===== src/rtl/sar_search_pkg.sv =====
// Shared types and constants for the successive-approximation search controller.
// Comparator result encoding is one-hot: eq, guess>target, guess<target.
package sar_search_pkg;

   typedef enum logic [1:0] {
      IDLE = 2'd0,
      TRY  = 2'd1,
      DONE = 2'd2
   } state_t;

   localparam logic [2:0] CMP_EQ = 3'b001;
   localparam logic [2:0] CMP_GT = 3'b010;
   localparam logic [2:0] CMP_LT = 3'b100;

endpackage


===== src/rtl/sar_search.sv =====
// MSB-first binary search against an external combinational comparator.
// One trial bit per clock, early exit on equality, err on inconsistent answers.
module sar_search
   import sar_search_pkg::*;
#(
   parameter int WIDTH = 4
) (
   input  logic             clk,
   input  logic             rst_n,
   input  logic             start,
   input  logic [2:0]       cmp,
   output logic [WIDTH-1:0] guess,
   output logic             busy,
   output logic             done,
   output logic [WIDTH-1:0] result,
   output logic             found,
   output logic             err
);

   localparam int KW = $clog2(WIDTH);
   localparam logic [WIDTH-1:0] ONE = WIDTH'(1);

   state_t           state_q,  state_d;
   logic [WIDTH-1:0] guess_q,  guess_d;
   logic [KW-1:0]    k_q,      k_d;
   logic             busy_q,   busy_d;
   logic             done_q,   done_d;
   logic [WIDTH-1:0] result_q, result_d;
   logic             found_q,  found_d;
   logic             err_q,    err_d;

   logic [WIDTH-1:0] bit_k_s;
   logic [WIDTH-1:0] bit_km1_s;
   logic [KW-1:0]    k_m1_s;

   assign k_m1_s    = k_q - KW'(1);
   assign bit_k_s   = ONE << k_q;
   assign bit_km1_s = ONE << k_m1_s;

   // Next-state and output computation for the search FSM.
   always_comb begin
      state_d  = state_q;
      guess_d  = guess_q;
      k_d      = k_q;
      busy_d   = busy_q;
      done_d   = 1'b0;
      result_d = result_q;
      found_d  = found_q;
      err_d    = err_q;
      case (state_q)
         IDLE: begin
            if (start) begin
               guess_d  = ONE << (WIDTH - 1);
               k_d      = KW'(WIDTH - 1);
               busy_d   = 1'b1;
               found_d  = 1'b0;
               err_d    = 1'b0;
               result_d = '0;
               state_d  = TRY;
            end else begin
               state_d  = IDLE;
            end
         end
         TRY: begin
            case (cmp)
               CMP_EQ: begin
                  result_d = guess_q;
                  found_d  = 1'b1;
                  busy_d   = 1'b0;
                  done_d   = 1'b1;
                  state_d  = DONE;
               end
               CMP_GT: begin
                  if (k_q != '0) begin
                     guess_d = (guess_q & ~bit_k_s) | bit_km1_s;
                     k_d     = k_m1_s;
                  end else begin
                     // Target 0 is never probed; a gt on the last bit implies it.
                     result_d = guess_q & ~ONE;
                     found_d  = 1'b1;
                     busy_d   = 1'b0;
                     done_d   = 1'b1;
                     state_d  = DONE;
                  end
               end
               CMP_LT: begin
                  if (k_q != '0) begin
                     guess_d = guess_q | bit_km1_s;
                     k_d     = k_m1_s;
                  end else begin
                     result_d = guess_q;
                     err_d    = 1'b1;
                     busy_d   = 1'b0;
                     done_d   = 1'b1;
                     state_d  = DONE;
                  end
               end
               default: begin
                  result_d = guess_q;
                  err_d    = 1'b1;
                  busy_d   = 1'b0;
                  done_d   = 1'b1;
                  state_d  = DONE;
               end
            endcase
         end
         DONE: begin
            state_d = IDLE;
         end
         default: begin
            state_d = IDLE;
         end
      endcase
   end

   // State and registered outputs.
   always_ff @(posedge clk or negedge rst_n) begin
      if (!rst_n) begin
         state_q  <= IDLE;
         guess_q  <= '0;
         k_q      <= '0;
         busy_q   <= 1'b0;
         done_q   <= 1'b0;
         result_q <= '0;
         found_q  <= 1'b0;
         err_q    <= 1'b0;
      end else begin
         state_q  <= state_d;
         guess_q  <= guess_d;
         k_q      <= k_d;
         busy_q   <= busy_d;
         done_q   <= done_d;
         result_q <= result_d;
         found_q  <= found_d;
         err_q    <= err_d;
      end
   end

   assign guess  = guess_q;
   assign busy   = busy_q;
   assign done   = done_q;
   assign result = result_q;
   assign found  = found_q;
   assign err    = err_q;

endmodule


===== config.mk =====
export PLATFORM = ihp-sg13g2
export DESIGN_NAME = sar_search
export DESIGN_NICKNAME = d
export VERILOG_FILES = /design/src/rtl/sar_search_pkg.sv /design/src/rtl/sar_search.sv
export SDC_FILE = /design/constraint.sdc
export NUM_CORES = 1
export LEC_CHECK = 0
export ABC_CLOCK_PERIOD_IN_PS = 900
export BUFFER_PORTS_ARGS = -buffer_cell sg13g2_buf_2
export CAP_MARGIN = 10
export CORE_AREA = 17 17 80 83
export DETAILED_ROUTE_END_ITERATION = 6
export DIE_AREA = 0 0 97 100
export PLACE_DENSITY = 0.71
export SLEW_MARGIN = 20
export SYNTH_ARGS = -nofsm -noshare
export SYNTH_HDL_FRONTEND = slang
export SYNTH_SLANG_ARGS = --single-unit

===== constraint.sdc =====
create_clock -name clk -period 0.9 [get_ports clk]
set_input_delay 0.135 -clock clk [delete_from_list [all_inputs] [get_ports clk]]
set_output_delay 0.135 -clock clk [all_outputs]
set_load 0.05 [all_outputs]

After elaboration in Yosys (flattened, before gate mapping). Cells that the tools add are included.

Flip-flop bits (word level): 16. Input port bits: 6.

Shift operators: 2. Reductions and logical operators: 11. Equal/unequal tests: 15. $add $sub $neg: 1. Multiplexer cells: 31. Bitwise operators: 4.

Operators by type and width (count): one-hot mux 4 bit (2 select lines) (4); two-way mux 4 bit (6); AND reduction 4 bit (4); inequality test 3 bit (second input constant) (5); two-way mux 2 bit (5); one-hot mux 1 bit (2 select lines) (5); two-way mux 1 bit (9); inequality test 2 bit (second input constant) (4); bitwise OR 4 bit (2); one-hot mux 2 bit (2 select lines) (2); << shifter 1 x 2 -> 4 bit (first input constant) (2); AND reduction 5 bit (1); bitwise AND 4 bit (1); inverter 4 bit (1); nonzero test 2 bit (2); OR reduction 2 bit (2); == test 3 x 1 -> 1 bit (second input constant) (1); == test 3 x 2 -> 1 bit (second input constant) (1); == test 3 bit (second input constant) (1); inequality test 3 x 1 -> 1 bit (second input constant) (1); inequality test 3 x 2 -> 1 bit (second input constant) (1); AND reduction 3 bit (1); == test 2 x 1 -> 1 bit (second input constant) (1); logical NOT 2 bit (1); subtractor 2 x 1 -> 2 bit (second input constant) (1).

Longest topological paths before layout. Gate-level depths: netlist of the first run.

Word-level depth: 7. Depth in mapped cells: 5.

Worst setup path before layout of the first run. OpenSTA, ideal clock, no wires.

Kind: reg2reg. Start point: register k_q[0]. End point: register guess_q[0], in the netlist guess[0]. Stages on the path, launching flop included: 5. Clock period less this slack: 887 ps. Required time: 777 ps. Slack: 13 ps. Arrival time: 765 ps. Path buffers: 0. Cell sequence: dfrbpq_1 or2_1 nand4_1 a221oi_1 o21ai_1.

Longest elaborated chain between the ends: 7. Elaborated cells on any way between the ends: 15.

RTL lines: start, declared (RTL line sar_search.sv:25) `logic [KW-1:0] k_q, k_d;`; start signal, assigned (RTL line sar_search.sv:130) `k_q <= k_d;`; branches (longest 7 deep; another with subtractor 2 x 1 -> 2 bit); end signal, assigned (RTL line sar_search.sv:129) `guess_q <= guess_d;`; end, declared (RTL line sar_search.sv:24) `logic [WIDTH-1:0] guess_q, guess_d;`.

Parallel ways; which one is timed is not known. The select of a mux whose other input is x is not followed. A chain may end at the register's enable or synchronous reset.

Worst setup path in the final report of the first run. Ends and elaborated chain as after synthesis.

==> summary.md, run 1 <==
| Metric | Value |
|---|---|
| Max-fanout violation count | `0` |
| Largest net degree at the start of global routing | `9` |
| Final setup viols | `0` |
| CTS Hold Buffers Added | `0` |
| Core area | `0.00377 mm²` |
| 1st-pass router iterations | `4` |
| Total number of vias | `807` |
| Cell family with most CP delay | `compound AO/OA/AOI/OAI gates` |
| Register area share after synthesis | `between 50% and 60%` |
| Tcrit/Tclk final | `approximately 96%` |
| Syn_area_per_cell | `15.7 µm²` |
| Number of H-tree levels | `2` |
| Synth top area share | `50.6%` |
| Final worst slack | `0.0319 ns` |
| Global router's overall resource usage | `~5.4%` |
| Leading cell type in the layout, fill and taps excluded | `buf_2` |
| CP Launch Type | `flop` |
| R2R Path End | `guess[0]` |
| Max clock buf depth | `2` |
| Minimum clock period | `between 0.8 and 0.9 ns` |
| Area Growth Syn to Fin | `21.4%` |
| Num CTS Buffers | `5` |
| CP Class | `flop to flop` |
| N_diodes | `0` |
| Vias in the first global route | `855` |
| Unique masters post-synth | `26` |
| Drt wl/cell | `23.3 µm` |
| Worst slack at placement | `-0.0816 ns` |
| Max incr delay on CP | `about 0.20 ns` |
| Final number of hold-violating endpoints | `0` |
| Area leader, netlist | `dfrbpq_1` |
| First-pass GRT wire length | `around 5400 µm` |
| Post-Route Setup TNS | `0 ns` |
| Site Rows | `16` |
| Setup Skew | `0.00194 ns` |
| IO Port Bufs | `17` |
| Total Wirelength | `3220 µm` |
| Crit path buffers/inverters | `1` |
| Mapped Cells | `99` |
| DRT antenna net count | `0` |
| Full die area | `between 0.009 and 0.01 mm²` |
| Initial Util | `41.1%` |
| CP required | `0.97 ns` |
| IO Pins | `18` |
| Most frequent cells in the layout | `27 x buf_2, 16 x o21ai_1, 16 x buf_1` |
| Reg2reg start | `k_q[0]` |
| Share of cells above drive strength 1 | `25.4%` |
| Clk sinks | `16` |
| Initial antenna violation count | `0` |
| Crit path max fanout | `3` |
| Leak Pwr | `126 nW` |
| Grt total ovfl | `0` |
| CTS tree | `done` |
| Die height | `100 µm` |
| Fin. max-slew vios | `0` |
| Hold Path Class | `input pin to async pin` |
| Dpl hpwl | `2490 µm` |
| Post-synth top flop | `dfrbpq_1` |
| Max_slew headroom | `between 90% and 100%` |
| VDD IR max | `0.00452 V` |
| Max_cap viols | `0` |
| Status | `finished clean` |
| Mapped Nets | `~110` |
| Critical path, cell by cell | `or2_1 > nand4_1 > buf_2 > a221oi_1 > o21ai_1` |
| Die width | `97 µm` |
| Final core utilization | `49.9%` |
| Synth Register Bits | `16` |
| Root buffer cell | `buf_2` |
| Area of the mapped netlist | `roughly 0.0015 mm²` |
| F_max | `between 1000 and 1500 MHz` |
| Endpoint class of the critical path | `flop` |
| Tap Cells | `0` |
| Pwr per Cell Area | `1210 mW/mm²` |
| Clock slew at reported path FFs | `~0.050 ns` |
| Critical path's slowest cell | `dfrbpq_2` |
| Worst Reg-to-Reg Cells | `5` |
| DRC | `0` |
| Final-stage net count | `146` |
| DRT iter0 DRCs | `112` |
| RSZ-0062 raised after global routing | `true` |
| R2r setup slk | `0.03 ns` |
| Avg Vias per Cell | `roughly 6` |
| Slew @ Worst Pin | `0.239 ns` |
| Yosys Warn Count | `1` |
| Worst-Skew Late Latency | `0.19 ns` |
| Critical Path AT | `0.94 ns` |
| Ranking of synthesized cells by area | `dfrbpq_1 51%, o21ai_1 9.4%, nor2_1 4.7%` |
| Routability cong. | `0.511` |
through the flow:
stage | power, W | cells | instance area [µm²] | hold slack (ns)
floorplan | 0.00177 | 99 | 1550 | 0.232
global placement | 0.00198 | 129 | 1790 | 0.293
detailed placement | 0.00201 | 129 | 1790 | 0.297
CTS | 0.00227 | 135 | 1850 | 0.116
global route | 0.00242 | 138 | 1880 | 0.105
finish | 0.00228 | 138 | 1880 | 0.123
synthesized netlist by cell type (all sizes together), types with 3 or more instances:
cell type and n:
and2 4, nand2 7, nand4 3, dfrbpq 16
nor2 10, o21ai 16, nand2b 5, inv 8
nor3 4, a22oi 3, buf 4, a21oi 7
state kept, by name, indices dropped and copies added, names as in the netlist:
register,count
guess,4
result,4
k_q,2
state_q,2
busy,1
done,1
err,1
found,1
how the worst max path moves through the flow:
stage / startpoint / to / slack, ns / cells past startpoint
final: k_q[0] / guess[0] / 0.03 / 5
after global routing: k_q[1] / guess[0] / -0.03 / 5
after CTS: k_q[1] / result[1] / 0.005 / 6
after detailed placement: cmp[1] / guess[0] / -0.08 / 5
after global placement: cmp[1] / guess[0] / -0.02 / 5
after floorplan: k_q[0] / guess[0] / 0.01 / 4
worst reg2reg max path, delay by kind of cell (launching register included):
family                 cells  stage delay, ns
flip-flops                 1            0.20
AND/OR/NAND/NOR            2            0.18
AO/OA/AOI/OAI              2            0.26
buffers and inverters      1            0.11
layout make-up:
type | instances | area [µm²]
inverters | 8 | 43.5
repair buffers | 38 | 316
flip-flops and latches | 16 | 789
fillers | 232 | 1890
multi-input cells | 71 | 688
clock buffers | 5 | 45.4
metal layers:
layer	vias to the layer above	wire length, µm	global-route usage (%)
Metal5	-	0	0
Metal1	427	-	-
Metal3	22	1510	8.05
Metal2	358	1580	14.5
Metal4	0	123	0.107
power by group:
part           total, W  internal [W]  switching, W
clock          0.000258      0.000109      0.000149
sequential      0.00129       0.00119     0.0000942
combinational  0.000735      0.000250      0.000485
cell families after synthesis:
kind of cell,synth area share [%]
and+or+nand+nor,23.3
xor gates and xnor gates,1.87
buffers and inverters,5.39
AOI/OAI and AO/OA,17.7
muxes,1.17
DFF,50.6
timing repair:
action | 4_1_cts | 5_1_grt
setup buffers | 1 | 3
pin swaps | 2 | 6
cloned | 0 | 0
resized for setup | 1 | 6
endpoints found under the setup margin | 4 | 12
endpoints found under the hold margin | 0 | 0
No activity file was read; power rests on OpenSTA's default activity.
==> inputs of run 2 (changes only) <==
REMOVE_ABC_BUFFERS = 1   (was default)
==> run 2 against run 1 <==
Non-clock buffer count did not move. Register-to-register slack is essentially flat. Clock-buffer cell count did not move. Combinational power is essentially flat. Maximum frequency is 0.19% lower. Worst setup slack worse by 0.0017 ns. Sequential share of layout area hardly changed. Cell area down 0.19%. Via count decreased by 2.4%. Sequential cell count is the same. Clock skew rose by 0.0044 ns. Sequential power about the same. Largest cell class unchanged. Highest routed layer unchanged.
==> summary.md, run 2 (synthesized netlist as in run 1, its figures left out) <==
| Metric | Value |
|---|---|
| RSZ-0062 raised after global routing | `true` |
| 1st-pass router iterations | `4` |
| CP Class | `flop to flop` |
| Fin. max-slew vios | `0` |
| Worst Reg-to-Reg Cells | `5` |
| Full die area | `0.00970 mm²` |
| First-pass GRT wire length | `4870 µm` |
| Largest net degree at the start of global routing | `9` |
| Critical Path AT | `0.94 ns` |
| Int Power | `0.00155 W` |
| Metal4 WL post-DR | `70 µm` |
| Switch share | `31.8%` |
| Post-Route Setup TNS | `0 ns` |
| DRT iter0 DRCs | `74` |
| Leak Pwr | `126 nW` |
| CP Launch Type | `flop` |
| CTS tree | `done` |
| Initial antenna violation count | `0` |
| Total Wirelength | `2910 µm` |
| Final setup viols | `0` |
| Status | `finished clean` |
| Max-fanout violation count | `0` |
| Final number of hold-violating endpoints | `0` |
| Max_cap viols | `0` |
| N_diodes | `0` |
| Most frequent cells in the layout | `25 x buf_2, 17 x buf_1, 16 x o21ai_1` |
| Num CTS Buffers | `5` |
| Routed wl Metal3 | `between 1000 and 1500 µm` |
| Die width | `slightly below 100 µm` |
| CTS Hold Buffers Added | `0` |
| Avg Vias per Cell | `around 5.7` |
| Cell Count, Final, Fillers Out | `138` |
| Core area | `0.00377 mm²` |
| Share of cells above drive strength 1 | `23.2%` |
| Tap Cells | `0` |
| Final-stage net count | `between 100 and 150` |
| Reg power frac | `56.0%` |
| DRC | `0` |
| Total number of vias | `788` |
| Setup Skew | `0.00633 ns` |
| Die height | `100 µm` |
| Area Growth Syn to Fin | `21.2%` |
| Max clock buf depth | `2` |
| Clock slew at reported path FFs | `~0.05 ns` |
| Slew @ Worst Pin | `roughly 0.19 ns` |
| Initial Util | `41.1%` |
| Leading cell type in the layout, fill and taps excluded | `buf_2` |
| IO Port Bufs | `17` |
| Hold Path Class | `input pin to async pin` |
| Power, Total | `0.00227 W` |
| Routability cong. | `between 0.4 and 0.5` |
| Final core utilization | `49.8%` |
| Pwr per Cell Area | `1210 mW/mm²` |
| # fillers | `229` |
| IO Pins | `18` |
| Drt wl/cell | `~21 µm` |
| Worst-Skew Late Latency | `0.19 ns` |
| Gate power share | `roughly 32%` |
| Max_slew headroom | `92.5%` |
| VDD IR max | `0.00570 V` |
| Vias in the first global route | `809` |
| Placed Cells | `130` |
| WL Metal2 | `1620 µm` |
| Clock power frac | `11.6%` |
| Site Rows | `16` |
| Root buffer cell | `buf_2` |
| F_max | `1150 MHz` |
| Tcrit/Tclk final | `96.6%` |
| DRT antenna net count | `0` |
| CP required | `0.97 ns` |
| Net Sw Power | `0.000722 W` |
| Number of H-tree levels | `2` |
| Crit path max fanout | `3` |
| Endpoint class of the critical path | `flop` |
| Clk sinks | `16` |
| Minimum clock period | `slightly below 0.9 ns` |
| Grt total ovfl | `0` |
| Global router's overall resource usage | `under 10%` |
| Dpl hpwl | `2280 µm` |
[run 2: final timing paths]
check / start / end / slack, ns
max: k_q[1] / k_q[1] / 0.03
min: rst_n / k_q[0] / 0.16
max reg2reg: k_q[1] / k_q[1] / 0.03
min reg2reg: found / found / 0.31
max in group asynchronous: rst_n / busy / 0.55
min in group clk: start / state_q[0] / 0.22
[run 2: metrics by stage]
step           hold WS [ns]  area (µm²)  setup slack [ns]
3_3_place_gp          0.288        1800           -0.0350
4_1_cts               0.165        1850           0.00637
5_1_grt               0.148        1880           -0.0555
6_report              0.163        1880            0.0302
3_5_place_dp          0.295        1800           -0.0506
2_1_floorplan         0.232        1510           0.00674
[run 2: area by class of cell]
cell class / instances / area (µm²) / area share [%]
inverters: 8 / 43.5 / 2.32
repair buffers: 38 / 319 / 17.0
clock buffers: 5 / 45.4 / 2.42
flip-flops and latches: 16 / 787 / 41.9
multi-input cells: 71 / 682 / 36.3
[run 2: critical path: stages (launching register included)]
cell,delay (ns)
dfrbpq_1,0.19
or2_1,0.09
buf_1,0.08
nand4_1,0.19
o21ai_1,0.14
o21ai_1,0.07
[run 2: repair_timing]
item,4_1_cts,5_1_grt
setup endpoints to repair,3,9
setup buffers,0,3
gates resized for setup,1,3
pin swaps,1,6
[run 2: power groups by stage]
stage | clock network (W) | registers, W | logic [W]
floorplan | 0 | 0.00150 | 0.000237
global placement | 0 | 0.00127 | 0.000712
detailed placement | 0 | 0.00128 | 0.000719
CTS | 0.000272 | 0.00127 | 0.000723
global route | 0.000307 | 0.00129 | 0.000814
finish | 0.000263 | 0.00127 | 0.000735
[run 2: per-layer routing]
metal | up-vias | share of wire (%) | global-route usage (%)
Metal3 | 12 | 42 | 7.18
Metal4 | 0 | 2.4 | 0
Metal5 | - | 0 | 0
Metal2 | 348 | 56 | 13.1
Metal1 | 428 | - | -
==> inputs of run 3 (changes only) <==
SETUP_SLACK_MARGIN = 0.3   (was default)
==> run 3 against run 2 <==
Clock power hardly changed. Worst hold slack worse by 0.0022 ns. Non-clock buffer count is 12 higher. Die area stayed put. Wire length is 8.4% higher. Critical path depth is 1 higher. Register-to-register slack better by 0.02 ns. Sequential power hardly changed. Maximum frequency is 1.8% higher. Cell area is 15% higher. Final cell count is 8.7% higher. Sequential share of layout area is 4.7 points lower.
==> summary.md, run 3 (synthesized netlist as in run 1, its figures left out) <==
| Metric | Value |
|---|---|
| Status | `finished clean` |
| Drt wl/cell | `~21 µm` |
| Leading cell type in the layout, fill and taps excluded | `buf_1` |
| 1st-pass router iterations | `4` |
| VDD IR max | `0.00504 V` |
| Max_cap viols | `0` |
| Placed Cells | `130` |
| Vias in the first global route | `850` |
| Min Hold Slack | `around 0.16 ns` |
| Clk sinks | `16` |
| Setup Skew | `around 0.0064 ns` |
| Global router's overall resource usage | `5.27%` |
| CP Launch Type | `flop` |
| Max clock buf depth | `2` |
| Critical path, cell by cell | `buf_2 > nor2_2 > nor3_2 > buf_2 > o21ai_1 > o21ai_1` |
| Crit path max fanout | `6` |
| F_max | `1170 MHz` |
| Avg Vias per Cell | `between 5 and 6` |
| Area of the multi-input gates | `686 µm²` |
| Int Power | `0.00179 W` |
| Number of H-tree levels | `2` |
| Worst-Skew Late Latency | `around 0.19 ns` |
| IO Pins | `18` |
| Die height | `~100 µm` |
| First-pass GRT wire length | `between 5000 and 6000 µm` |
| Max_slew headroom | `92.9%` |
| RSZ-0062 raised after global routing | `true` |
| Tcrit/Tclk final | `a little over nine tenths` |
| Num CTS Buffers | `5` |
| Final setup viols | `0` |
| Pwr per Cell Area | `1180 mW/mm²` |
| Endpoint class of the critical path | `flop` |
| DRC | `0` |
| Leak Pwr | `115 nW` |
| Full die area | `0.00970 mm²` |
| Fin. max-slew vios | `0` |
| Slew @ Worst Pin | `0.179 ns` |
| Final number of hold-violating endpoints | `0` |
| DRT iter0 DRCs | `81` |
| Total Wirelength | `about 3100 µm` |
| Die width | `97 µm` |
| Tap Cells | `0` |
| Root buffer cell | `buf_2` |
| Area Growth Syn to Fin | `39.8%` |
| Share of cells above drive strength 1 | `between 30% and 40%` |
| DRT antenna net count | `0` |
| Total number of vias | `813` |
| Most frequent cells in the layout | `27 x buf_1, 16 x o21ai_1, 15 x buf_2` |
| Net Sw Power | `0.000778 W` |
| Critical path's slowest cell | `dfrbpq_1` |
| Core area | `0.00377 mm²` |
| Final core utilization | `between 50% and 60%` |
| CP required | `around 0.95 ns` |
| Largest net degree at the start of global routing | `9` |
| Max incr delay on CP | `0.19 ns` |
| Power, Total | `0.00256 W` |
| Initial Util | `41.1%` |
| Routability cong. | `0.458` |
| Reg power frac | `between 50 and 60%` |
| Grt total ovfl | `0` |
| N_diodes | `0` |
| Worst Reg-to-Reg Cells | `6` |
| Reg2reg start | `k_q[1]` |
| R2r setup slk | `~0.046 ns` |
| Cell Count, Final, Fillers Out | `150` |
| CTS tree | `done` |
| Switch share | `30.4%` |
| Minimum clock period | `about 0.85 ns` |
| Max-fanout violation count | `0` |
| Clock power frac | `10.3%` |
| Clock slew at reported path FFs | `~0.050 ns` |
| R2R Path End | `busy` |
| Dpl hpwl | `around 2300 µm` |
| CP Class | `flop to flop` |
| Hold Path Class | `input pin to async pin` |
| Final-stage net count | `~160` |
| Site Rows | `16` |
| Initial antenna violation count | `0` |
| Gate power share | `39.0%` |
| Critical Path AT | `0.90 ns` |
| Total area of sequential cells | `807 µm²` |
| CTS Hold Buffers Added | `0` |
| # fillers | `between 200 and 250` |
| IO Port Bufs | `17` |
run 3: changes by cell type in the layout (fill, tap and decap cells not counted):
cell and delta:
buf_8 +12, dfrbpq_1 -11, dfrbpq_2 +11, buf_1 +10
buf_2 -10, nor2_1 -1, nor2_2 +1
run 3: layout make-up:
class	instances	area share [%]
multi-input combinational	71	31.7
inverter	8	2.01
clock buffer	5	2.09
sequential	16	37.3
timing repair buffer	50	27.0
run 3: worst max-delay path by stage:
stage | from | end | slack (ns) | cells after the start
3_5_place_dp | cmp[1] | guess[0] | -0.05 | 5
2_1_floorplan | k_q[0] | guess[0] | 0.007 | 4
4_1_cts | k_q[1] | guess[0] | 0.04 | 4
6_report | k_q[1] | busy | 0.05 | 6
5_1_grt | k_q[1] | busy | -0.03 | 6
3_3_place_gp | cmp[1] | guess[0] | -0.04 | 5
run 3: repair_timing:
action	in CTS	in global routing
pin swaps	13	4
gates resized for setup	41	1
hold endpoints to repair	0	0
setup endpoints to repair	28	28
setup buffers	13	2
run 3: per-stage QoR:
stage	cell area, µm²	setup TNS [ns]	setup WS [ns]
after floorplan	1510	0	0.00674
after global placement	1800	-0.0976	-0.0350
after detailed placement	1800	-0.141	-0.0506
after CTS	2150	0	0.0423
after global routing	2170	-0.0646	-0.0339
final	2170	0	0.0457
run 3: critical path, delay by kind of cell (launching register included):
| kind | cells | cell delay, ns |
|---|---|---|
| buffers and inverters | 2 | 0.24 |
| DFF | 1 | 0.19 |
| and+or+nand+nor | 2 | 0.15 |
| AOI/OAI and AO/OA | 2 | 0.12 |
run 3: layer usage:
metal / GRT usage (%) / vias to the layer above / routed length, µm / part of all wire [%]
Metal1: - / 454 / - / -
Metal2: 15.2 / 341 / 1900 / 60
Metal3: 7.10 / 18 / 1220 / 39
Metal4: 0 / 0 / 33 / 1.0
Metal5: 0 / - / 0 / 0
run 3: power by group through the flow:
stage | clock network (W) | registers (W) | logic (W)
3_5_place_dp | 0 | 0.00128 | 0.000719
2_1_floorplan | 0 | 0.00150 | 0.000237
6_report | 0.000265 | 0.00130 | 0.000999
3_3_place_gp | 0 | 0.00127 | 0.000712
4_1_cts | 0.000272 | 0.00129 | 0.000989
5_1_grt | 0.000307 | 0.00131 | 0.00109
